The PDK used here is ASAP7 with modified .lib files: the timing, capacitance and power values were changed, while the .lef, .gds and wire RC files are unchanged. All results below are for the modified .lib, and differ from what the original PDK gives.

==> src/rtl/seq_pkg.sv <==
// Shared opcodes, T-state encoding and control-word layout for the fetch/decode/execute sequencer.
package seq_pkg;

  localparam logic [7:0] OP_NOP     = 8'h00;
  localparam logic [7:0] OP_LDA     = 8'h01;
  localparam logic [7:0] OP_LDB     = 8'h02;
  localparam logic [7:0] OP_ADD_A   = 8'h03;
  localparam logic [7:0] OP_ADD_B   = 8'h04;
  localparam logic [7:0] OP_ADD_OUT = 8'h05;
  localparam logic [7:0] OP_SUB_A   = 8'h06;
  localparam logic [7:0] OP_SUB_B   = 8'h07;
  localparam logic [7:0] OP_SUB_OUT = 8'h08;
  localparam logic [7:0] OP_JMP     = 8'h09;
  localparam logic [7:0] OP_JZ      = 8'h0A;
  localparam logic [7:0] OP_HLT     = 8'hFF;

  typedef enum logic [2:0] {
    T0 = 3'd0,
    T1 = 3'd1,
    T2 = 3'd2,
    T3 = 3'd3,
    T4 = 3'd4,
    T5 = 3'd5
  } t_state_e;

  // Field order matches the control outputs of control_sequencer.
  typedef struct packed {
    logic pc_enable_out;
    logic pc_increment;
    logic pc_load;
    logic mar_enable_in;
    logic ram_enable_out;
    logic a_enable_in;
    logic b_enable_in;
    logic c_enable_out;
    logic out_enable_in;
  } ctrl_t;

endpackage

==> src/rtl/control_decode.sv <==
// Combinational microcode: (IR, T-state, zero flag) -> control word and last-step marker.
module control_decode
  import seq_pkg::*;
#(
  parameter logic [7:0] HALT_OPCODE = OP_HLT
) (
  input  logic [7:0] ir,
  input  t_state_e   t_state,
  input  logic       zero,
  output ctrl_t      ctrl,
  output logic       last
);

  always_comb begin
    ctrl = '0;
    last = 1'b0;
    if (t_state == T0) begin
      ctrl.pc_enable_out = 1'b1;
      ctrl.mar_enable_in = 1'b1;
    end else if (t_state == T1) begin
      ctrl.ram_enable_out = 1'b1;
      ctrl.pc_increment   = 1'b1;
    end else if (ir == HALT_OPCODE) begin
      last = 1'b0;
    end else begin
      case (ir)
        OP_LDA, OP_LDB: begin
          case (t_state)
            T2: begin
              ctrl.pc_enable_out = 1'b1;
              ctrl.mar_enable_in = 1'b1;
            end
            T3: begin
              ctrl.ram_enable_out = 1'b1;
              ctrl.mar_enable_in  = 1'b1;
              ctrl.pc_increment   = 1'b1;
            end
            T4: begin
              ctrl.ram_enable_out = 1'b1;
              ctrl.a_enable_in    = (ir == OP_LDA);
              ctrl.b_enable_in    = (ir == OP_LDB);
              last                = 1'b1;
            end
            default: last = 1'b1;
          endcase
        end
        OP_ADD_A, OP_ADD_B, OP_ADD_OUT, OP_SUB_A, OP_SUB_B, OP_SUB_OUT: begin
          last = 1'b1;
          if (t_state == T2) begin
            ctrl.c_enable_out  = 1'b1;
            ctrl.a_enable_in   = (ir == OP_ADD_A)   || (ir == OP_SUB_A);
            ctrl.b_enable_in   = (ir == OP_ADD_B)   || (ir == OP_SUB_B);
            ctrl.out_enable_in = (ir == OP_ADD_OUT) || (ir == OP_SUB_OUT);
          end
        end
        OP_JMP, OP_JZ: begin
          case (t_state)
            T2: begin
              // An untaken JZ just steps the PC past its operand byte.
              if (ir == OP_JZ && !zero) begin
                ctrl.pc_increment = 1'b1;
                last              = 1'b1;
              end else begin
                ctrl.pc_enable_out = 1'b1;
                ctrl.mar_enable_in = 1'b1;
              end
            end
            T3: begin
              ctrl.ram_enable_out = 1'b1;
              ctrl.pc_load        = 1'b1;
              last                = 1'b1;
            end
            default: last = 1'b1;
          endcase
        end
        default: last = 1'b1;
      endcase
    end
  end

endmodule

==> src/rtl/control_sequencer.sv <==
// Fetch/decode/execute sequencer: holds IR, T-state counter and sticky halt, gates decoded controls.
// Optional single-step mode (input step) is enabled by defining SEQ_SINGLE_STEP_EN.
//
// state | meaning
// T0    | PC drives bus, MAR loads
// T1    | RAM drives bus, IR loads, PC increments
// T2-T4 | opcode-dependent execute steps
// T5    | unused, always forced back to T0
module control_sequencer
  import seq_pkg::*;
#(
  parameter logic [7:0]  HALT_OPCODE   = OP_HLT,
  parameter int unsigned ZERO_FLAG_BIT = 0,
  parameter int unsigned MAX_STEP      = 5
) (
  input  logic       clk,
  input  logic       reset,
`ifdef SEQ_SINGLE_STEP_EN
  input  logic       step,
`endif
  input  logic [7:0] bus,
  input  logic [3:0] flags,
  output logic       pc_enable_out,
  output logic       pc_increment,
  output logic       pc_load,
  output logic       mar_enable_in,
  output logic       ram_enable_out,
  output logic       a_enable_in,
  output logic       b_enable_in,
  output logic       c_enable_out,
  output logic       out_enable_in,
  output logic [7:0] operation,
  output logic [2:0] t_state,
  output logic       halted
);

  t_state_e   t_q, t_next;
  logic [7:0] ir_q, ir_next;
  logic       halted_q, halted_next;
  logic       run_q;
  logic       advance;
  logic       last;
  ctrl_t      dec_ctrl, ctrl;
  logic       flags_unused;

  assign flags_unused = ^flags;

`ifdef SEQ_SINGLE_STEP_EN
  logic [1:0] step_sync;
  logic       step_prev;

  always_ff @(posedge clk or negedge reset) begin
    if (!reset) begin
      step_sync <= 2'b00;
      step_prev <= 1'b0;
    end else begin
      step_sync <= {step_sync[0], step};
      step_prev <= step_sync[1];
    end
  end

  assign advance = run_q & step_sync[1] & ~step_prev;
`else
  assign advance = run_q;
`endif

  // run_q holds everything idle for the first cycle after reset release.
  always_ff @(posedge clk or negedge reset) begin
    if (!reset) begin
      t_q      <= T0;
      ir_q     <= OP_NOP;
      halted_q <= 1'b0;
      run_q    <= 1'b0;
    end else begin
      t_q      <= t_next;
      ir_q     <= ir_next;
      halted_q <= halted_next;
      run_q    <= 1'b1;
    end
  end

  always_comb begin
    t_next      = t_q;
    ir_next     = ir_q;
    halted_next = halted_q;
    if (advance && !halted_q) begin
      if (t_q == T1) ir_next = bus;
      if (t_q == T2 && ir_q == HALT_OPCODE) halted_next = 1'b1;
      else if (last || t_q == t_state_e'(MAX_STEP[2:0])) t_next = T0;
      else t_next = t_state_e'(t_q + 3'd1);
    end
  end

  control_decode #(
    .HALT_OPCODE (HALT_OPCODE)
  ) u_decode (
    .ir      (ir_q),
    .t_state (t_q),
    .zero    (flags[ZERO_FLAG_BIT]),
    .ctrl    (dec_ctrl),
    .last    (last)
  );

  // Bus drivers follow the decode; register loads only fire on an advancing cycle.
  always_comb begin
    ctrl = dec_ctrl;
    if (!run_q || halted_q) ctrl = '0;
    if (!advance) begin
      ctrl.a_enable_in   = 1'b0;
      ctrl.b_enable_in   = 1'b0;
      ctrl.mar_enable_in = 1'b0;
      ctrl.out_enable_in = 1'b0;
      ctrl.pc_increment  = 1'b0;
      ctrl.pc_load       = 1'b0;
    end
  end

  assign pc_enable_out  = ctrl.pc_enable_out;
  assign pc_increment   = ctrl.pc_increment;
  assign pc_load        = ctrl.pc_load;
  assign mar_enable_in  = ctrl.mar_enable_in;
  assign ram_enable_out = ctrl.ram_enable_out;
  assign a_enable_in    = ctrl.a_enable_in;
  assign b_enable_in    = ctrl.b_enable_in;
  assign c_enable_out   = ctrl.c_enable_out;
  assign out_enable_in  = ctrl.out_enable_in;
  assign operation      = ir_q;
  assign t_state        = t_q;
  assign halted         = halted_q;

endmodule

==> config.mk <==
export PLATFORM = asap7
export DESIGN_NAME = control_sequencer
export DESIGN_NICKNAME = d
export VERILOG_FILES = /design/src/rtl/seq_pkg.sv /design/src/rtl/control_decode.sv /design/src/rtl/control_sequencer.sv
export SDC_FILE = /design/constraint.sdc
export NUM_CORES = 1
export LEC_CHECK = 0
export BC_NLDM_LIB_FILES = /design/modified/asap7sc7p5t_AO_RVT_FF_nldm_211120.lib /design/modified/asap7sc7p5t_INVBUF_RVT_FF_nldm_220122.lib /design/modified/asap7sc7p5t_OA_RVT_FF_nldm_211120.lib /design/modified/asap7sc7p5t_SIMPLE_RVT_FF_nldm_211120.lib /design/modified/asap7sc7p5t_SEQ_RVT_FF_nldm_220123.lib
export BUFFER_PORTS_ARGS = -buffer_cell BUFx4_ASAP7_75t_R
export CORE_MARGIN = 0.75
export CORE_UTILIZATION = 56
export CORNER = BC
export CTS_CLUSTER_SIZE = 8
export DETAILED_ROUTE_END_ITERATION = 10
export GPL_TIMING_DRIVEN = 0
export HOLD_SLACK_MARGIN = 2.0
export PLACE_DENSITY = 0.83
export SETUP_SLACK_MARGIN = 20.0
export SLEW_MARGIN = 25
export SYNTH_ARGS = -nofsm -noshare
export SYNTH_HDL_FRONTEND = slang
export SYNTH_SLANG_ARGS = --single-unit
export TNS_END_PERCENT = 100
==> constraint.sdc <==
# times in ps, capacitances in fF
create_clock -name clk -period 293 [get_ports clk]
set_clock_uncertainty 15 [all_clocks]
set_input_delay 29.3 -clock clk [delete_from_list [all_inputs] [get_ports clk]]
set_output_delay 29.3 -clock clk [all_outputs]
set_load 2 [all_outputs]
==> asap7_excerpts/config.mk <==
# Excerpt of asap7/config.mk
# The design's config.mk overrides what is set with ?=.
export DONT_USE_CELLS          = *x1p*_ASAP7* *xp*_ASAP7*
export DONT_USE_CELLS          += SDF* ICG*
export MIN_ROUTING_LAYER       ?= M2
export MIN_CLK_ROUTING_LAYER   ?= M4
export MAX_ROUTING_LAYER       ?= M7
==> asap7_excerpts/tech.lef <==
# Excerpt of asap7/lef/asap7_tech_1x_201209.lef
LAYER M2
  TYPE ROUTING ;
  DIRECTION HORIZONTAL ;
  WIDTH 0.018 ;
  PITCH 0.045 0.036 ;
END M2
LAYER M3
  TYPE ROUTING ;
  DIRECTION VERTICAL ;
  PITCH 0.036 ;
  WIDTH 0.018 ;
END M3
LAYER M4
  TYPE ROUTING ;
  DIRECTION HORIZONTAL ;
  PITCH 0.048 ;
  WIDTH 0.024 ;
END M4
LAYER M5
  TYPE ROUTING ;
  DIRECTION VERTICAL ;
  PITCH 0.048 ;
  WIDTH 0.024 ;
END M5
LAYER M6
  TYPE ROUTING ;
  DIRECTION HORIZONTAL ;
  PITCH 0.064 ;
  WIDTH 0.032 ;
END M6
LAYER M7
  TYPE ROUTING ;
  DIRECTION VERTICAL ;
  PITCH 0.064 ;
  WIDTH 0.032 ;
  TYPE ROUTING ;
  DIRECTION VERTICAL ;
END M7
# Excerpt of asap7/lef/asap7sc7p5t_28_R_1x_220121a.lef
SITE asap7sc7p5t
  CLASS CORE ;
  SIZE 0.054 BY 0.270 ;
END asap7sc7p5t
==> asap7_excerpts/setRC.tcl <==
# Excerpt of asap7/setRC.tcl
# Resistance in kohm and capacitance in fF, per um of wire. Final timing uses extracted values instead.
set_layer_rc -layer M2 -resistance 4.62311E-02 -capacitance 1.84542E-01
set_layer_rc -layer M3 -resistance 3.63251E-02 -capacitance 1.53955E-01
set_layer_rc -layer M4 -resistance 2.03083E-02 -capacitance 1.89434E-01
set_layer_rc -layer M5 -resistance 1.93005E-02 -capacitance 1.71593E-01
set_layer_rc -layer M6 -resistance 1.18619E-02 -capacitance 1.76146E-01
set_layer_rc -layer M7 -resistance 1.25311E-02 -capacitance 1.47030E-01
set_wire_rc -signal -resistance 3.23151E-02 -capacitance 1.73323E-01
set_wire_rc -clock -resistance 5.13971E-02 -capacitance 1.44549E-01
==> asap7_excerpts/modified/cells.lib <==
/* modified .lib (not the original values) */
/* An excerpt, not the whole library; the values are the modified ones that the flow read. It holds,
   for a selection of cell families, the type with the most instances after synthesis of run 1. It
   also covers part of the worst setup path after layout of run 1. Delay tables are given for some
   arcs of that path, cut to the rows and columns near its slews and loads. Further tables are
   examples, with their first few index points only. All files have the units and conditions of the
   first. Other cells, attributes and tables are omitted. */
/* /design/modified/asap7sc7p5t_AO_RVT_FF_nldm_211120.lib (modified) */
library (asap7sc7p5t_AO_RVT_FF_nldm_211120) {
  delay_model : table_lookup;
  capacitive_load_unit (1,ff);
  leakage_power_unit : "1pW";
  time_unit : "1ps";
  voltage_unit : "1V";
  nom_voltage : 0.77;
  lu_table_template (delay_template_7x7_x1) {
    variable_1 : input_net_transition;
    variable_2 : total_output_net_capacitance;
  }
  cell (AO21x1_ASAP7_75t_R) {
    area : 0.08748;
    leakage_power () {
      value : 36.9068;
    }
    pin (Y) {
      direction : output;
      function : "(A1 * A2) + (B)";
      timing () {
        related_pin : "A1";
        timing_sense : positive_unate;
        timing_type : combinational;
        cell_rise (delay_template_7x7_x1) {
          index_1 ("5, 10");
          index_2 ("0.72, 1.44, 2.88");
          values ( \
            "7.87552, 9.32838, 11.9307", \
            "8.43629, 9.89152, 12.4904" \
          );
        }
      }
    }
    pin (A1) {
      direction : input;
      capacitance : 0.75021;
      rise_capacitance : 0.75021;
      fall_capacitance : 0.740032;
    }
    pin (A2) {
      direction : input;
      capacitance : 0.767349;
      rise_capacitance : 0.767349;
      fall_capacitance : 0.767141;
    }
    pin (B) {
      direction : input;
      capacitance : 0.7677;
      rise_capacitance : 0.75845;
      fall_capacitance : 0.7677;
    }
  }
}
/* /design/modified/asap7sc7p5t_INVBUF_RVT_FF_nldm_220122.lib (modified) */
library (asap7sc7p5t_INVBUF_RVT_FF_nldm_211120) {
  lu_table_template (delay_template_7x7_x1) {
    variable_1 : input_net_transition;
    variable_2 : total_output_net_capacitance;
  }
  cell (BUFx4_ASAP7_75t_R) {
    area : 0.10206;
    pin (Y) {
      direction : output;
      function : "A";
      timing () {
        related_pin : "A";
        timing_sense : positive_unate;
        timing_type : combinational;
        cell_rise (delay_template_7x7_x1) {
          index_1 ("5, 10");
          index_2 ("2.88, 5.76");
          values ( \
            "12.3798, 14.2203", \
            "13.4501, 15.3346" \
          );
        }
      }
    }
    pin (A) {
      direction : input;
      capacitance : 0.645982;
      rise_capacitance : 0.645982;
      fall_capacitance : 0.645453;
    }
  }
  cell (BUFx6f_ASAP7_75t_R) {
    area : 0.1458;
    leakage_power () {
      value : 200.916;
    }
    pin (Y) {
      direction : output;
      function : "A";
    }
    pin (A) {
      direction : input;
      capacitance : 1.47981;
      rise_capacitance : 1.47981;
      fall_capacitance : 1.47588;
    }
  }
  cell (INVx1_ASAP7_75t_R) {
    area : 0.04374;
    leakage_power () {
      value : 25.7668;
    }
    pin (Y) {
      direction : output;
      function : "!A";
    }
    pin (A) {
      direction : input;
      capacitance : 0.711065;
      rise_capacitance : 0.711025;
      fall_capacitance : 0.711065;
    }
  }
  cell (INVx3_ASAP7_75t_R) {
    area : 0.0729;
    pin (Y) {
      direction : output;
      function : "!A";
      timing () {
        related_pin : "A";
        timing_sense : negative_unate;
        timing_type : combinational;
        cell_rise (delay_template_7x7_x1) {
          index_1 ("20, 40, 80");
          index_2 ("2.88, 5.76, 11.52");
          values ( \
            "7.48187, 10.2897, 14.645", \
            "10.0022, 13.7805, 19.5006", \
            "13.4304, 18.5366, 26.0193" \
          );
        }
      }
    }
    pin (A) {
      direction : input;
      capacitance : 2.03783;
      rise_capacitance : 2.03702;
      fall_capacitance : 2.03783;
    }
  }
}
/* /design/modified/asap7sc7p5t_OA_RVT_FF_nldm_211120.lib (modified) */
library (asap7sc7p5t_OA_RVT_FF_nldm_211120) {
  lu_table_template (delay_template_7x7_x1) {
    variable_1 : input_net_transition;
    variable_2 : total_output_net_capacitance;
  }
  power_lut_template (power_template_7x7_x1) {
    variable_1 : input_transition_time;
    variable_2 : total_output_net_capacitance;
  }
  cell (OA21x2_ASAP7_75t_R) {
    area : 0.10206;
    leakage_power () {
      value : 86.4269;
    }
    pin (Y) {
      direction : output;
      function : "(A1 * B) + (A2 * B)";
      timing () {
        related_pin : "A1";
        timing_sense : positive_unate;
        timing_type : combinational;
        cell_rise (delay_template_7x7_x1) {
          index_1 ("5, 10");
          index_2 ("1.44, 2.88");
          values ( \
            "13.7287, 15.95", \
            "15.0115, 17.2333" \
          );
        }
      }
      timing () {
        related_pin : "A2";
        timing_sense : positive_unate;
        timing_type : combinational;
        cell_rise (delay_template_7x7_x1) {
          index_1 ("5, 10");
          index_2 ("1.44, 2.88");
          values ( \
            "13.2364, 15.4457", \
            "14.4356, 16.6445" \
          );
        }
      }
      internal_power () {
        related_pin : "B";
        when : "(!A1 * A2)";
        rise_power (power_template_7x7_x1) {
          index_1 ("5, 10");
          index_2 ("1.44, 2.88");
          values ( \
            "0.280797, 0.293792", \
            "0.273167, 0.285299" \
          );
        }
      }
    }
    pin (A1) {
      direction : input;
      capacitance : 0.575072;
      rise_capacitance : 0.567412;
      fall_capacitance : 0.575072;
    }
    pin (A2) {
      direction : input;
      capacitance : 0.603096;
      rise_capacitance : 0.603096;
      fall_capacitance : 0.603032;
    }
    pin (B) {
      direction : input;
      capacitance : 0.591779;
      rise_capacitance : 0.591779;
      fall_capacitance : 0.585204;
    }
  }
}
/* /design/modified/asap7sc7p5t_SIMPLE_RVT_FF_nldm_211120.lib (modified) */
library (asap7sc7p5t_SIMPLE_RVT_FF_nldm_250407) {
  lu_table_template (delay_template_7x7) {
    variable_1 : input_net_transition;
    variable_2 : total_output_net_capacitance;
  }
  power_lut_template (power_template_7x7) {
    variable_1 : input_transition_time;
    variable_2 : total_output_net_capacitance;
  }
  cell (AND3x1_ASAP7_75t_R) {
    area : 0.08748;
    cell_leakage_power : 45.7824;
    leakage_power () {
      value : 45.7824;
    }
    pin (Y) {
      direction : output;
      function : "(A * B * C)";
      timing () {
        related_pin : "B";
        timing_sense : positive_unate;
        timing_type : combinational;
        cell_rise (delay_template_7x7) {
          index_1 ("5, 10, 20");
          index_2 ("2.88, 5.76, 11.52, 23.04");
          values ( \
            "17.1546, 22.9139, 33.8918, 55.6407", \
            "17.8336, 23.5951, 34.5768, 56.3198", \
            "19.1902, 24.9494, 35.9479, 57.6932" \
          );
        }
      }
      internal_power () {
        related_pin : "C";
        rise_power (power_template_7x7) {
          index_1 ("5, 10, 20");
          index_2 ("0.72, 1.44, 2.88");
          values ( \
            "0.358504, 0.368239, 0.379988", \
            "0.347933, 0.357563, 0.369348", \
            "0.338125, 0.344425, 0.354923" \
          );
        }
      }
    }
    pin (A) {
      direction : input;
      capacitance : 0.561857;
      rise_capacitance : 0.561083;
      fall_capacitance : 0.561857;
    }
    pin (B) {
      direction : input;
      capacitance : 0.526704;
      rise_capacitance : 0.526704;
      fall_capacitance : 0.517097;
    }
    pin (C) {
      direction : input;
      capacitance : 0.555059;
      rise_capacitance : 0.555059;
      fall_capacitance : 0.544791;
    }
  }
  cell (AND4x2_ASAP7_75t_R) {
    area : 0.11664;
    pin (Y) {
      direction : output;
      function : "(A * B * C * D)";
      timing () {
        related_pin : "C";
        timing_sense : positive_unate;
        timing_type : combinational;
        cell_rise (delay_template_7x7) {
          index_1 ("10, 20, 40");
          index_2 ("1.44, 2.88");
          values ( \
            "19.2696, 21.6252", \
            "20.3129, 22.6665", \
            "22.163, 24.5655" \
          );
        }
      }
    }
    pin (A) {
      direction : input;
      capacitance : 0.564889;
      rise_capacitance : 0.56396;
      fall_capacitance : 0.564889;
    }
    pin (B) {
      direction : input;
      capacitance : 0.527732;
      rise_capacitance : 0.527732;
      fall_capacitance : 0.518336;
    }
    pin (C) {
      direction : input;
      capacitance : 0.525776;
      rise_capacitance : 0.525776;
      fall_capacitance : 0.516075;
    }
    pin (D) {
      direction : input;
      capacitance : 0.541024;
      rise_capacitance : 0.541024;
      fall_capacitance : 0.530509;
    }
  }
  cell (NAND2x1_ASAP7_75t_R) {
    area : 0.08748;
    cell_leakage_power : 33.5905;
    leakage_power () {
      value : 33.5905;
    }
    pin (Y) {
      direction : output;
      function : "(!A) + (!B)";
      timing () {
        related_pin : "A";
        timing_sense : negative_unate;
        timing_type : combinational;
        cell_rise (delay_template_7x7) {
          index_1 ("5, 10");
          index_2 ("0.72, 1.44");
          values ( \
            "7.28964, 9.17177", \
            "8.83034, 10.7237" \
          );
        }
      }
    }
    pin (A) {
      direction : input;
      capacitance : 1.00345;
      rise_capacitance : 1.00345;
      fall_capacitance : 0.972138;
    }
    pin (B) {
      direction : input;
      capacitance : 1.00491;
      rise_capacitance : 1.00341;
      fall_capacitance : 1.00491;
    }
  }
  cell (NOR2x1_ASAP7_75t_R) {
    area : 0.08748;
    cell_leakage_power : 25.6888;
    leakage_power () {
      value : 25.6888;
    }
    pin (Y) {
      direction : output;
      function : "(!A * !B)";
      timing () {
        related_pin : "A";
        timing_sense : negative_unate;
        timing_type : combinational;
        cell_rise (delay_template_7x7) {
          index_1 ("5, 10");
          index_2 ("0.72, 1.44, 2.88");
          values ( \
            "4.73646, 6.05516, 8.63438", \
            "5.58723, 6.94802, 9.54015" \
          );
        }
      }
    }
    pin (A) {
      direction : input;
      capacitance : 1.31822;
      rise_capacitance : 1.27383;
      fall_capacitance : 1.31822;
    }
    pin (B) {
      direction : input;
      capacitance : 1.33607;
      rise_capacitance : 1.33607;
      fall_capacitance : 1.3337;
    }
  }
  cell (OR4x1_ASAP7_75t_R) {
    area : 0.10206;
    cell_leakage_power : 34.145;
    leakage_power () {
      value : 34.145;
    }
    pin (Y) {
      direction : output;
      function : "(A) + (B) + (C) + (D)";
      timing () {
        related_pin : "A";
        timing_sense : positive_unate;
        timing_type : combinational;
        cell_rise (delay_template_7x7) {
          index_1 ("5, 10");
          index_2 ("0.72, 1.44, 2.88");
          values ( \
            "6.94768, 8.38219, 11.0725", \
            "7.94038, 9.37662, 12.0748" \
          );
        }
      }
    }
    pin (A) {
      direction : input;
      capacitance : 0.545252;
      rise_capacitance : 0.545252;
      fall_capacitance : 0.543965;
    }
    pin (B) {
      direction : input;
      capacitance : 0.509325;
      rise_capacitance : 0.49978;
      fall_capacitance : 0.509325;
    }
    pin (C) {
      direction : input;
      capacitance : 0.508237;
      rise_capacitance : 0.497723;
      fall_capacitance : 0.508237;
    }
    pin (D) {
      direction : input;
      capacitance : 0.523268;
      rise_capacitance : 0.511836;
      fall_capacitance : 0.523268;
    }
  }
  cell (TIEHIx1_ASAP7_75t_R) {
    area : 0.04374;
    cell_leakage_power : 0.67458;
    leakage_power () {
      value : 0.67458;
    }
    pin (H) {
      direction : output;
      function : "1";
    }
  }
  cell (XOR2x1_ASAP7_75t_R) {
    area : 0.17496;
    cell_leakage_power : 98.8886;
    leakage_power () {
      value : 98.8886;
    }
    pin (Y) {
      direction : output;
      function : "(A * !B) + (!A * B)";
      timing () {
        related_pin : "A";
        timing_sense : non_unate;
        timing_type : combinational;
        cell_rise (delay_template_7x7) {
          index_1 ("5, 10");
          index_2 ("0.72, 1.44");
          values ( \
            "5.19929, 6.46119", \
            "5.9235, 7.19115" \
          );
        }
      }
    }
    pin (A) {
      direction : input;
      capacitance : 1.53041;
      rise_capacitance : 1.53041;
      fall_capacitance : 1.51893;
    }
    pin (B) {
      direction : input;
      capacitance : 1.52723;
      rise_capacitance : 1.52723;
      fall_capacitance : 1.47197;
    }
  }
}
/* /design/modified/asap7sc7p5t_SEQ_RVT_FF_nldm_220123.lib (modified) */
library (asap7sc7p5t_SEQ_RVT_FF_nldm_220123) {
  lu_table_template (delay_template_7x7) {
    variable_1 : input_net_transition;
    variable_2 : total_output_net_capacitance;
  }
  power_lut_template (passive_power_template_7x1) {
    variable_1 : input_transition_time;
  }
  cell (DFFASRHQNx1_ASAP7_75t_R) {
    area : 0.37908;
    leakage_power () {
      value : 162.07;
    }
    pin (QN) {
      direction : output;
      function : "IQN";
      timing () {
        related_pin : "CLK";
        timing_sense : non_unate;
        timing_type : rising_edge;
        cell_fall (delay_template_7x7) {
          index_1 ("10, 20");
          index_2 ("2.88, 5.76, 11.52");
          values ( \
            "32.8403, 39.3889, 49.9529", \
            "34.7474, 41.2964, 51.8585" \
          );
        }
      }
    }
    pin (CLK) {
      direction : input;
      capacitance : 0.56353;
      rise_capacitance : 0.56353;
      fall_capacitance : 0.563313;
      internal_power () {
        when : "(!D * !RESETN * !SETN * !QN)";
        rise_power (passive_power_template_7x1) {
          index_1 ("5, 10");
          values ( \
            "0.438195, 0.431855" \
          );
        }
      }
    }
    pin (D) {
      direction : input;
      capacitance : 0.69824;
      rise_capacitance : 0.69824;
      fall_capacitance : 0.694972;
    }
    pin (RESETN) {
      direction : input;
      capacitance : 0.899258;
      rise_capacitance : 0.899258;
      fall_capacitance : 0.896339;
    }
    pin (SETN) {
      direction : input;
      capacitance : 1.3042;
      rise_capacitance : 1.30156;
      fall_capacitance : 1.3042;
    }
    ff (IQN,IQNN) {
      clear : "!SETN";
      clocked_on : "CLK";
      next_state : "!D";
      preset : "!RESETN";
    }
  }
}
The following results are with the modified .lib, not the original.
==> Use of the excerpt's cells after synthesis of run 1 <==
{ "synth_cells_by_type": {"columns": ["cell_type", "count", "total_area_um2"], "rows": [
  ["OA21x2", 16, 1.633],
  ["DFFASRHQNx1", 13, 4.928],
  ["AND3x1", 13, 1.137],
  ["NAND2x1", 10, 0.875],
  ["INVx1", 10, 0.437],
  ["AO21x1", 7, 0.612],
  ["NOR2x1", 5, 0.437],
  ["AND4x2", 4, 0.467],
  ["BUFx6f", 3, 0.437],
  ["OR4x1", 2, 0.204],
  ["XOR2x1", 1, 0.175],
  ["INVx3", 1, 0.073],
  ["TIEHIx1", 1, 0.044],
  ["other types (19)", 31, 3.485],
  ["total", 117, 14.944]
]} }

==> Slew, load and delay along the final worst setup path of run 1 <==
With extracted wires. A load is pins plus wire; the timer also models wire resistance, so a delay can differ from the table's value at that load.
{ "layout_launch": {"kind": "register -> output", "launch_clock_arrival_ps": 21.2} }
{ "layout_arcs": {"columns": ["cell_type", "arc", "edge_in_out", "wire_delay_in_ps", "input_slew_ps", "fanout", "output_load_fF", "arc_delay_ps", "out_arrival_ps"], "rows": [
  ["DFFASRHQNx1", "CLK->QN", "rise->fall", 0.0, 12.7, 6, 6.22, 40.5, 61.7],
  ["INVx3", "A->Y", "fall->rise", 0.6, 30.1, 5, 3.43, 9.3, 71.6],
  ["AND3x1", "B->Y", "rise->rise", 0.2, 11.5, 8, 5.85, 23.7, 95.5],
  ["AND4x2", "C->Y", "rise->rise", 0.8, 28.6, 1, 0.90, 20.2, 116.5],
  ["OA21x2", "A2->Y", "rise->rise", 0.1, 7.3, 1, 0.67, 12.6, 129.2],
  ["OA21x2", "A1->Y", "rise->rise", 0.1, 5.6, 1, 0.67, 12.7, 141.9],
  ["BUFx4", "A->Y", "rise->rise", 0.0, 5.6, 1, 2.11, 12.0, 153.9]
]} }
{ "layout_path_end": {"t_arrival_ps": 154.1, "t_required_ps": 248.7, "setup_slack_ps": 94.6} }

The following results are with the modified .lib, not the original.
==> results by group, run 1 <==
Clocking
  – Reg clk slew, reported paths: 13 ps
  – CTS tree: built
  – Skew-Pair Late Insertion Delay: 21 ps
  – Num CTS Buffers: 3
  – TritonCTS Sinks: 13
  – Post-CTS setup buffer count: 0
  – CTS HTree Levels: 1
  – CTS max path bufs: 2
  – Root Buffer: BUFx2

Critical path
  – Worst-path cell chain: INVx3 -> AND3x1 -> AND4x2 -> OA21x2 -> OA21x2 -> BUFx4
  – Critical path peak fanout: 8
  – CP most frequent cell: OA21x2
  – Crit-path leading delay family: simple AND/OR/NAND/NOR gates
  – WS Path Type: reg -> out
  – Flop-to-flop setup slack: 147 ps
  – WP depth: 6
  – Critical path data arrival time: 154 ps
  – Critical Path RT: 249 ps
  – CP max stage delay: 40 ps
  – R2R cell count: 6
  – Buffers and inverters on the worst path: 2
  – Startpoint types: flip-flop
  – Crit end category: output pin
  – R2r endpoint: operation[6]
  – R2R Path Start: t_state[1]
  – Critical Path Start: t_state[1]
  – Critical-path top delay cell: DFFASRHQNx1

Route
  – Final WL: 281 µm
  – Routed wl M4: 28 µm
  – Routed length on M3: 139 µm
  – First-iteration detailed-routing DRC count: 34
  – Vias: 1,234
  – M2 wire length: 104 µm
  – Routed Antenna Nets: 0
  – TritonRoute pass-1 iters: 2
  – Residual DRC: 0
  – Vias/cell: 6.05
  – WL per Instance: 1.38 µm

Global routing
  – Vias in the first global route: 1,219
  – Total global-route track usage: 0.0863
  – Global-route wire length before repair: 491 µm
  – GRT overflow: 0
  – Largest net degree at the start of global routing: 11

Placement
  – Pre-CTS setup slack: 120 ps
  – Hpwl dp: 224 µm
  – Port bufs: 31
  – Cells after DPL: 197
  – GP Congestion: 0.507

Logic synthesis
  – Post-synth ARST share: 1.00
  – Synth Register Bits: 13
  – Mapped cell area: 14.9 µm²
  – Synth warn: 1
  – Avg Inst Size Synth: 0.128 µm²
  – Seq/Total Area, Yosys: 0.330
  – Yosys top cell area share: 0.330
  – Leading area contributor after synthesis: DFFASRHQNx1
  – Leading post-synthesis cells by cell area: DFFASRHQNx1, OA21x2, AND3x1, NAND2x1, AO21x1
  – Synth cell types: 32
  – Top post-synthesis cells by count: OA21x2, AND3x1, DFFASRHQNx1, INVx1, NAND2x1
  – Mapped Cells: 117
  – Count leader, synth: OA21x2
  – Synth Flop Type: DFFASRHQNx1

Worst hold path
  – Hold Path Class: in -> async

Timing
  – Final Max Tran Viols: 0
  – RSZ-0062 raised after global routing: no
  – Min Tclk post-route: 198 ps
  – Setup ws final: 94.6 ps
  – Final setup vio count: 0
  – TNS Setup: 0 ps
  – Relative slew slack: 0.898
  – Measured slew at the worst slew-check pin: 32.6 ps
  – Final period utilization: 0.677
  – Fmax: 5040 MHz
  – Final Hold Vio Count: 0

Die
  – Core Box Area: 24.9 µm²
  – Die Y: 6.67 µm
  – FP Rows: 18
  – Initial Util: 0.599
  – Num ports: 35
  – Die footprint: 44.4 µm²
  – Die width: 6.67 µm

Final layout
  – Share of layout cells above drive strength 1: 0.500
  – Layout Nets: 183
  – Util after Layout: 0.812
  – Post-route insts no fill: 204
  – Number of diodes: 0
  – Area growth, synth to finish: 35.4%

Status
  – Status: completed

Power
  – Power Dens Cells: 27,800 mW/mm²
  – Leakage: 8.74 nW
  – Peak VDD IR: 10.4 mV
  – Post-layout power: 0.563 mW

Run
  – MaxCap Viol Count: 0
==> cell usage in the layout (no fill, tap or decap), drive strengths merged <==
| cell type | count |
|---|---|
| AO21 | 7 |
| OR2 | 2 |
| BUF | 46 |
| NAND2 | 10 |
| AND4 | 6 |
| OR4 | 3 |
| AND5 | 3 |
| AO221 | 1 |
| NOR2 | 5 |
| OR3 | 1 |
| DFFASRHQN | 13 |
| XNOR2 | 1 |
| AO33 | 1 |
| OA211 | 1 |
| AND2 | 5 |
| INV | 14 |
| XOR2 | 2 |
| TIEHI | 14 |
| OAI21 | 2 |
| AND3 | 15 |
| OA21 | 16 |
==> worst register-to-register path: stages (launching register included) <==
cell,delay [ps]
DFFASRHQNx1,40
NAND2x1,15
OR4x1,20
BUFx3,14
BUFx6f,12
NAND2x1,7
OA21x2,14
==> worst max path at each step <==
stage               slack, ps          end
finish                     95  b_enable_in
CTS                        96  b_enable_in
floorplan                 134  b_enable_in
global placement          121  b_enable_in
global route               91  b_enable_in
detailed placement        120  b_enable_in
==> registers in the layout, indices dropped and copies added (netlist names) <==
name,flops
advance,1
t_state,3
halted,1
operation,8
==> timing repair <==
item / CTS / global route
hold buffers: 3 / 0
hold endpoints to repair: 13 / 0
resized for setup: 0 / 0
==> cell type report <==
class | instances | area, µm²
fill | 138 | 4.69
sequential | 13 | 4.93
buffer | 8 | 0.889
timing repair buffer | 34 | 3.38
multi-input combinational | 81 | 8.34
tap | 36 | 1.05
tie | 14 | 0.612
clock buffer | 4 | 0.292
inverter | 14 | 0.744
==> routing by layer <==
layer | GRT usage | part of all wire
M4 | 0.0254 | 0.10
M7 | 0 | 0
M6 | 0 | 0
M3 | 0.170 | 0.49
M2 | 0.195 | 0.37
M5 | 0.0335 | 0.032
==> cells by family after synthesis <==
family | synth area share
other | 0.00293
buffers and inverters | 0.109
XOR/XNOR | 0.0332
flip-flops | 0.330
AND/OR/NAND/NOR | 0.332
AO/OA/AOI/OAI | 0.193
==> where the power goes <==
part	total [mW]	switching (mW)	internal, mW	leakage (nW)
Sequential	0.164	0.0289	0.135	1.30
Clock	0.0404	0.0233	0.0170	0.134
Combinational	0.359	0.157	0.202	7.30
Total	0.563	0.209	0.354	8.74
==> stage by stage <==
stage,hold WS [ps],area (µm²)
2_1_floorplan,2.81,15.5
3_5_place_dp,10.8,19.7
3_3_place_gp,10.5,19.7
4_1_cts,7.70,20.2
6_report,7.94,20.2
5_1_grt,7.79,20.2
(Power assumes the default switching activity.)
==> inputs of run 2 (changes only) <==
- CORE_UTILIZATION: 56 -> 52
- PLACE_DENSITY: 0.83 -> 0.78
- clock period: 293 -> 190 ps (I/O delays scaled with it)
The following results are with the modified .lib, not the original.
==> results by group, run 2 (synthesized netlist as in run 1, its figures left out) <==
Timing
  – Relative slew slack: 0.901
  – Final setup vio count: 0
  – Final period utilization: 0.935
  – Final Max Tran Viols: 0
  – RSZ-0062 raised after global routing: yes
  – Measured slew at the worst slew-check pin: 31.5 ps
  – TNS Setup: 0 ps
  – Fmax: 5630 MHz
  – Setup ws final: 12.4 ps
  – Final Hold Vio Count: 0
  – Min Tclk post-route: 178 ps

Critical path
  – Worst-path cell chain: AND4x2 -> AND3x4 -> AO33x2 -> AND2x4 -> OA211x2 -> BUFx6f
  – Crit end category: output pin
  – Critical Path Start: operation[6]
  – Critical path peak fanout: 6
  – R2R Path Start: t_state[1]
  – WS Path Type: reg -> out
  – Flop-to-flop setup slack: 42 ps
  – Critical path data arrival time: 144 ps
  – Startpoint types: flip-flop
  – CP max stage delay: 29 ps
  – Critical Path RT: 156 ps
  – Critical-path top delay cell: DFFASRHQNx1

Placement
  – Hpwl dp: 222 µm
  – Port bufs: 31
  – Placed instance area: 19.8 µm²
  – Pre-CTS setup slack: 27.1 ps
  – Cells after DPL: 199
  – GP Congestion: 0.502

Final layout
  – Number of diodes: 0
  – Commonest non-fill, non-tap cell in the layout: BUFx4
  – Fillers: 131
  – Area growth, synth to finish: 54.1%
  – Most frequent cells in the layout: BUFx4, BUFx3, BUFx2, OA21x2, TIEHIx1
  – Post-route insts no fill: 232
  – Fin area: 23.0 µm²
  – Layout Nets: 209
  – Max reg flops: 8
  – Share of layout cells above drive strength 1: 0.582

Route
  – Vias: 1,381
  – First-iteration detailed-routing DRC count: 28
  – WL per Instance: 1.41 µm
  – Routed Antenna Nets: 0
  – Final WL: 327 µm
  – Vias/cell: 5.95
  – TritonRoute pass-1 iters: 4
  – Residual DRC: 0

Die
  – Num ports: 35
  – Die Y: 6.86 µm
  – Die footprint: 47.1 µm²
  – Die width: 6.86 µm
  – Initial Util: 0.545
  – Core Box Area: 27.4 µm²
  – FP Rows: 19

Clocking
  – Reg clk slew, reported paths: 13 ps
  – TritonCTS Sinks: 13
  – Root Buffer: BUFx2
  – CTS HTree Levels: 1
  – CTS tree: built
  – CTS max path bufs: 2
  – Skew-Pair Late Insertion Delay: 21 ps
  – Num CTS Buffers: 3

Worst hold path
  – Hold Path Class: in -> async

Global routing
  – Global-route wire length before repair: 571 µm
  – Total global-route track usage: 0.0899
  – GRT overflow: 0
  – Vias in the first global route: 1,326
  – Largest net degree at the start of global routing: 14

Power
  – Power Dens Cells: 42,900 mW/mm²
  – Post-layout power: 0.989 mW
  – Peak VDD IR: 20.0 mV
  – Leakage: 10.5 nW

Status
  – Status: completed

Run
  – MaxCap Viol Count: 0
-- run 2: cell count changes in the layout (fill, tap and decap cells not counted) --
cell    previous run  this run
BUFx2              8        16
BUFx6f             3         7
AND3x4             2         3
AND3x2             0         1
AND3x1            13        11
BUFx4             31        23
AND5x1             3         2
AND5x2             0         1
BUFx4f             1         6
BUFx3              3        20
-- run 2: timing repair --
action                                  CTS  global route
setup buffers                            14             4
pin swaps                                 7            15
gates resized for setup                   8             7
hold endpoints to repair                 21             0
endpoints found under the setup margin    9             9
gates cloned                              1             0
hold buffers                             10             0
-- run 2: area by class of cell --
cell class                      instances  area, µm²  area share
Timing Repair Buffer                   60       5.72       0.248
Inverter                               14      0.744      0.0323
Clock buffer                            4      0.292      0.0127
Tie cell                               14      0.612      0.0266
Buffer                                  8      0.977      0.0424
Multi-Input combinational cell         81       8.65       0.376
Tap cell                               38       1.11      0.0481
Sequential cell                        13       4.93       0.214
-- run 2: power breakdown --
part | switching, mW | total (mW) | internal, mW
clock network | 0.0353 | 0.0615 | 0.0262
logic | 0.293 | 0.691 | 0.398
registers | 0.0291 | 0.237 | 0.208
total | 0.357 | 0.989 | 0.632
-- run 2: layer usage --
layer | track usage | vias up | routed length, µm
M7 | 0 | - | 0
M6 | 0 | 0 | 0
M5 | 0.0250 | 0 | 8
M4 | 0.0190 | 20 | 36
M3 | 0.190 | 117 | 171
M2 | 0.201 | 701 | 111
M1 | - | 543 | -
-- run 2: worst max-delay path: cells and delay by family (launching register included) --
kind / cells / cell delay, ps
and+or+nand+nor: 3 / 51
buffers and inverters: 1 / 8
AOI/OAI and AO/OA: 2 / 32
DFF: 1 / 29
-- run 2: final timing paths --
kind	depth (start not counted)	end
hold reg to reg	1	halted
min in group clk	3	operation[0]
setup / recovery	6	pc_enable_out
hold / removal	3	operation[7]
max in group asynchronous	3	t_state[2]
setup reg to reg	7	operation[6]
-- run 2: metrics by stage --
stage / hold WS [ps] / utilization
after floorplan: -7.49 / -
after global placement: 10.4 / 0.721
after detailed placement: 10.5 / 0.721
after CTS: 3.29 / 0.817
after global routing: 4.33 / 0.839
final: 3.14 / 0.839
==> inputs of run 3 (changes only) <==
- CORE_UTILIZATION: 52 -> 35
- PLACE_DENSITY: 0.78 -> 0.56
- REMOVE_ABC_BUFFERS: unset -> 1
The following results are with the modified .lib, not the original.
==> results by group, run 3 (synthesized netlist as in run 1, its figures left out) <==
Die
  – Die footprint: 64.5 µm²
  – FP Rows: 23
  – Die width: 8.03 µm
  – Core Box Area: 40.2 µm²
  – Num ports: 35
  – Die Y: 8.03 µm
  – Initial Util: 0.371

Timing
  – Final setup vio count: 0
  – Final Max Tran Viols: 0
  – Fmax: 5660 MHz
  – RSZ-0062 raised after global routing: yes
  – TNS Setup: 0 ps
  – Min Tclk post-route: 177 ps
  – Measured slew at the worst slew-check pin: 72.4 ps
  – Final Hold Vio Count: 0
  – Final period utilization: 0.930
  – Relative slew slack: 0.774
  – Setup ws final: 13.3 ps

Global routing
  – Vias in the first global route: 1,212
  – Grt M4 use: 0.0183
  – Global route hottest layer: M2
  – Largest net degree at the start of global routing: 18
  – GRT overflow: 0
  – Global-route wire length before repair: 516 µm
  – M3 GRT Util: 0.124
  – M2 GRT Util: 0.136
  – Total global-route track usage: 0.0604

Route
  – Vias: 1,287
  – Residual DRC: 0
  – Final WL: 309 µm
  – TritonRoute pass-1 iters: 2
  – First-iteration detailed-routing DRC count: 20
  – WL per Instance: 1.31 µm
  – Routed Antenna Nets: 0
  – Vias/cell: 5.48

Power
  – Internal power: 0.652 mW
  – Sw frac: 0.351
  – Peak VDD IR: 12.4 mV
  – Leakage: 10.1 nW
  – Clock share of power: 0.092
  – Sequential share of power: 0.237
  – NetSw: 0.352 mW
  – Power Dens Cells: 44,100 mW/mm²
  – Part of the power in combinational logic: 0.672

Clocking
  – Skew-Pair Late Insertion Delay: 22 ps
  – Reg clk slew, reported paths: 14 ps
  – Root Buffer: BUFx2
  – CTS tree: built
  – Num CTS Buffers: 3
  – CTS HTree Levels: 1
  – TritonCTS Sinks: 13
  – CTS max path bufs: 2

Critical path
  – WS Path Type: reg -> out
  – Critical path peak fanout: 6
  – Critical Path RT: 156 ps
  – Startpoint types: flip-flop
  – Crit end category: output pin
  – Flop-to-flop setup slack: 28 ps
  – Critical path data arrival time: 143 ps

Status
  – Status: completed

Run
  – MaxCap Viol Count: 0

Final layout
  – Post-route insts no fill: 235
  – Share of layout cells above drive strength 1: 0.571
  – Area growth, synth to finish: 52.3%
  – Number of diodes: 0
  – Util after Layout: 0.566
  – Layout Nets: 204
  – Most frequent cells in the layout: BUFx4, BUFx3, OA21x2
  – Commonest non-fill, non-tap cell in the layout: BUFx4
  – Max reg flops: 8

Placement
  – Port bufs: 31
  – Hpwl dp: 219 µm
  – GP Congestion: 0.481
  – Cells after DPL: 199
  – Pre-CTS setup slack: 18.2 ps

Worst hold path
  – Hold Path Class: in -> async
run 3: cell types whose count changed in the layout (fill, tap and decap cells not counted):
cell,change
NOR2x2,+1
BUFx6f,-2
AND5x2,-1
BUFx4,+3
BUFx12,+1
AND5x1,+1
BUFx3,-2
BUFx2,-3
NOR2x1,-1
BUFx4f,-2
run 3: path summary, 6_finish.rpt:
kind,depth (start not counted),startpoint,endpoint
setup / recovery,7,operation[0],pc_enable_out
hold / removal,3,reset,advance
setup reg to reg,5,t_state[2],operation[2]
hold reg to reg,1,halted,halted
max in group asynchronous,3,reset,operation[1]
min in group clk,3,bus[4],operation[4]
run 3: final cells by class:
cell class,count,area [µm²]
tie cells,14,0.612
repair buffers,63,6.15
fillers,229,17.5
flip-flops and latches,13,4.93
well taps,46,1.34
clock buffers,4,0.452
multi-input cells,81,8.53
inverters,14,0.744
run 3: power by group through the flow:
stage | clock network (mW) | registers (mW) | logic [mW]
finish | 0.0920 | 0.238 | 0.675
global route | 0.0955 | 0.241 | 0.705
CTS | 0.0927 | 0.237 | 0.648
detailed placement | 0 | 0.302 | 0.464
global placement | 0 | 0.302 | 0.464
floorplan | 0 | 0.289 | 0.350
run 3: routing by layer:
metal	wire (µm)	vias up
M7	0	-
M6	0	0
M5	4	0
M4	21	14
M3	152	67
M2	130	673
M1	-	533
run 3: per-stage QoR:
| step | total power, mW | cell area (µm²) | hold slack, ps |
|---|---|---|---|
| 5_1_grt | 1.04 | 22.8 | 3.05 |
| 3_5_place_dp | 0.766 | 19.1 | 11.0 |
| 4_1_cts | 0.978 | 22.2 | 2.85 |
| 3_3_place_gp | 0.766 | 19.1 | 10.4 |
| 2_1_floorplan | 0.639 | 14.6 | -7.49 |
| 6_report | 1.00 | 22.8 | 2.31 |
run 3: what timing repair did:
action | 4_1_cts | 5_1_grt
hold endpoints to repair | 21 | 0
pin swaps | 11 | 5
hold buffers | 10 | 0
setup endpoints to repair | 9 | 11
setup buffers | 19 | 3
gates resized for setup | 5 | 4
run 3: worst max-delay path, cell delays in order, from the launching register on:
cell and delay, ps:
DFFASRHQNx1 30, BUFx6f 12, INVx6 4, OR3x1 17
AO33x2 19, AND2x4 10, OA211x2 19, BUFx4f 9
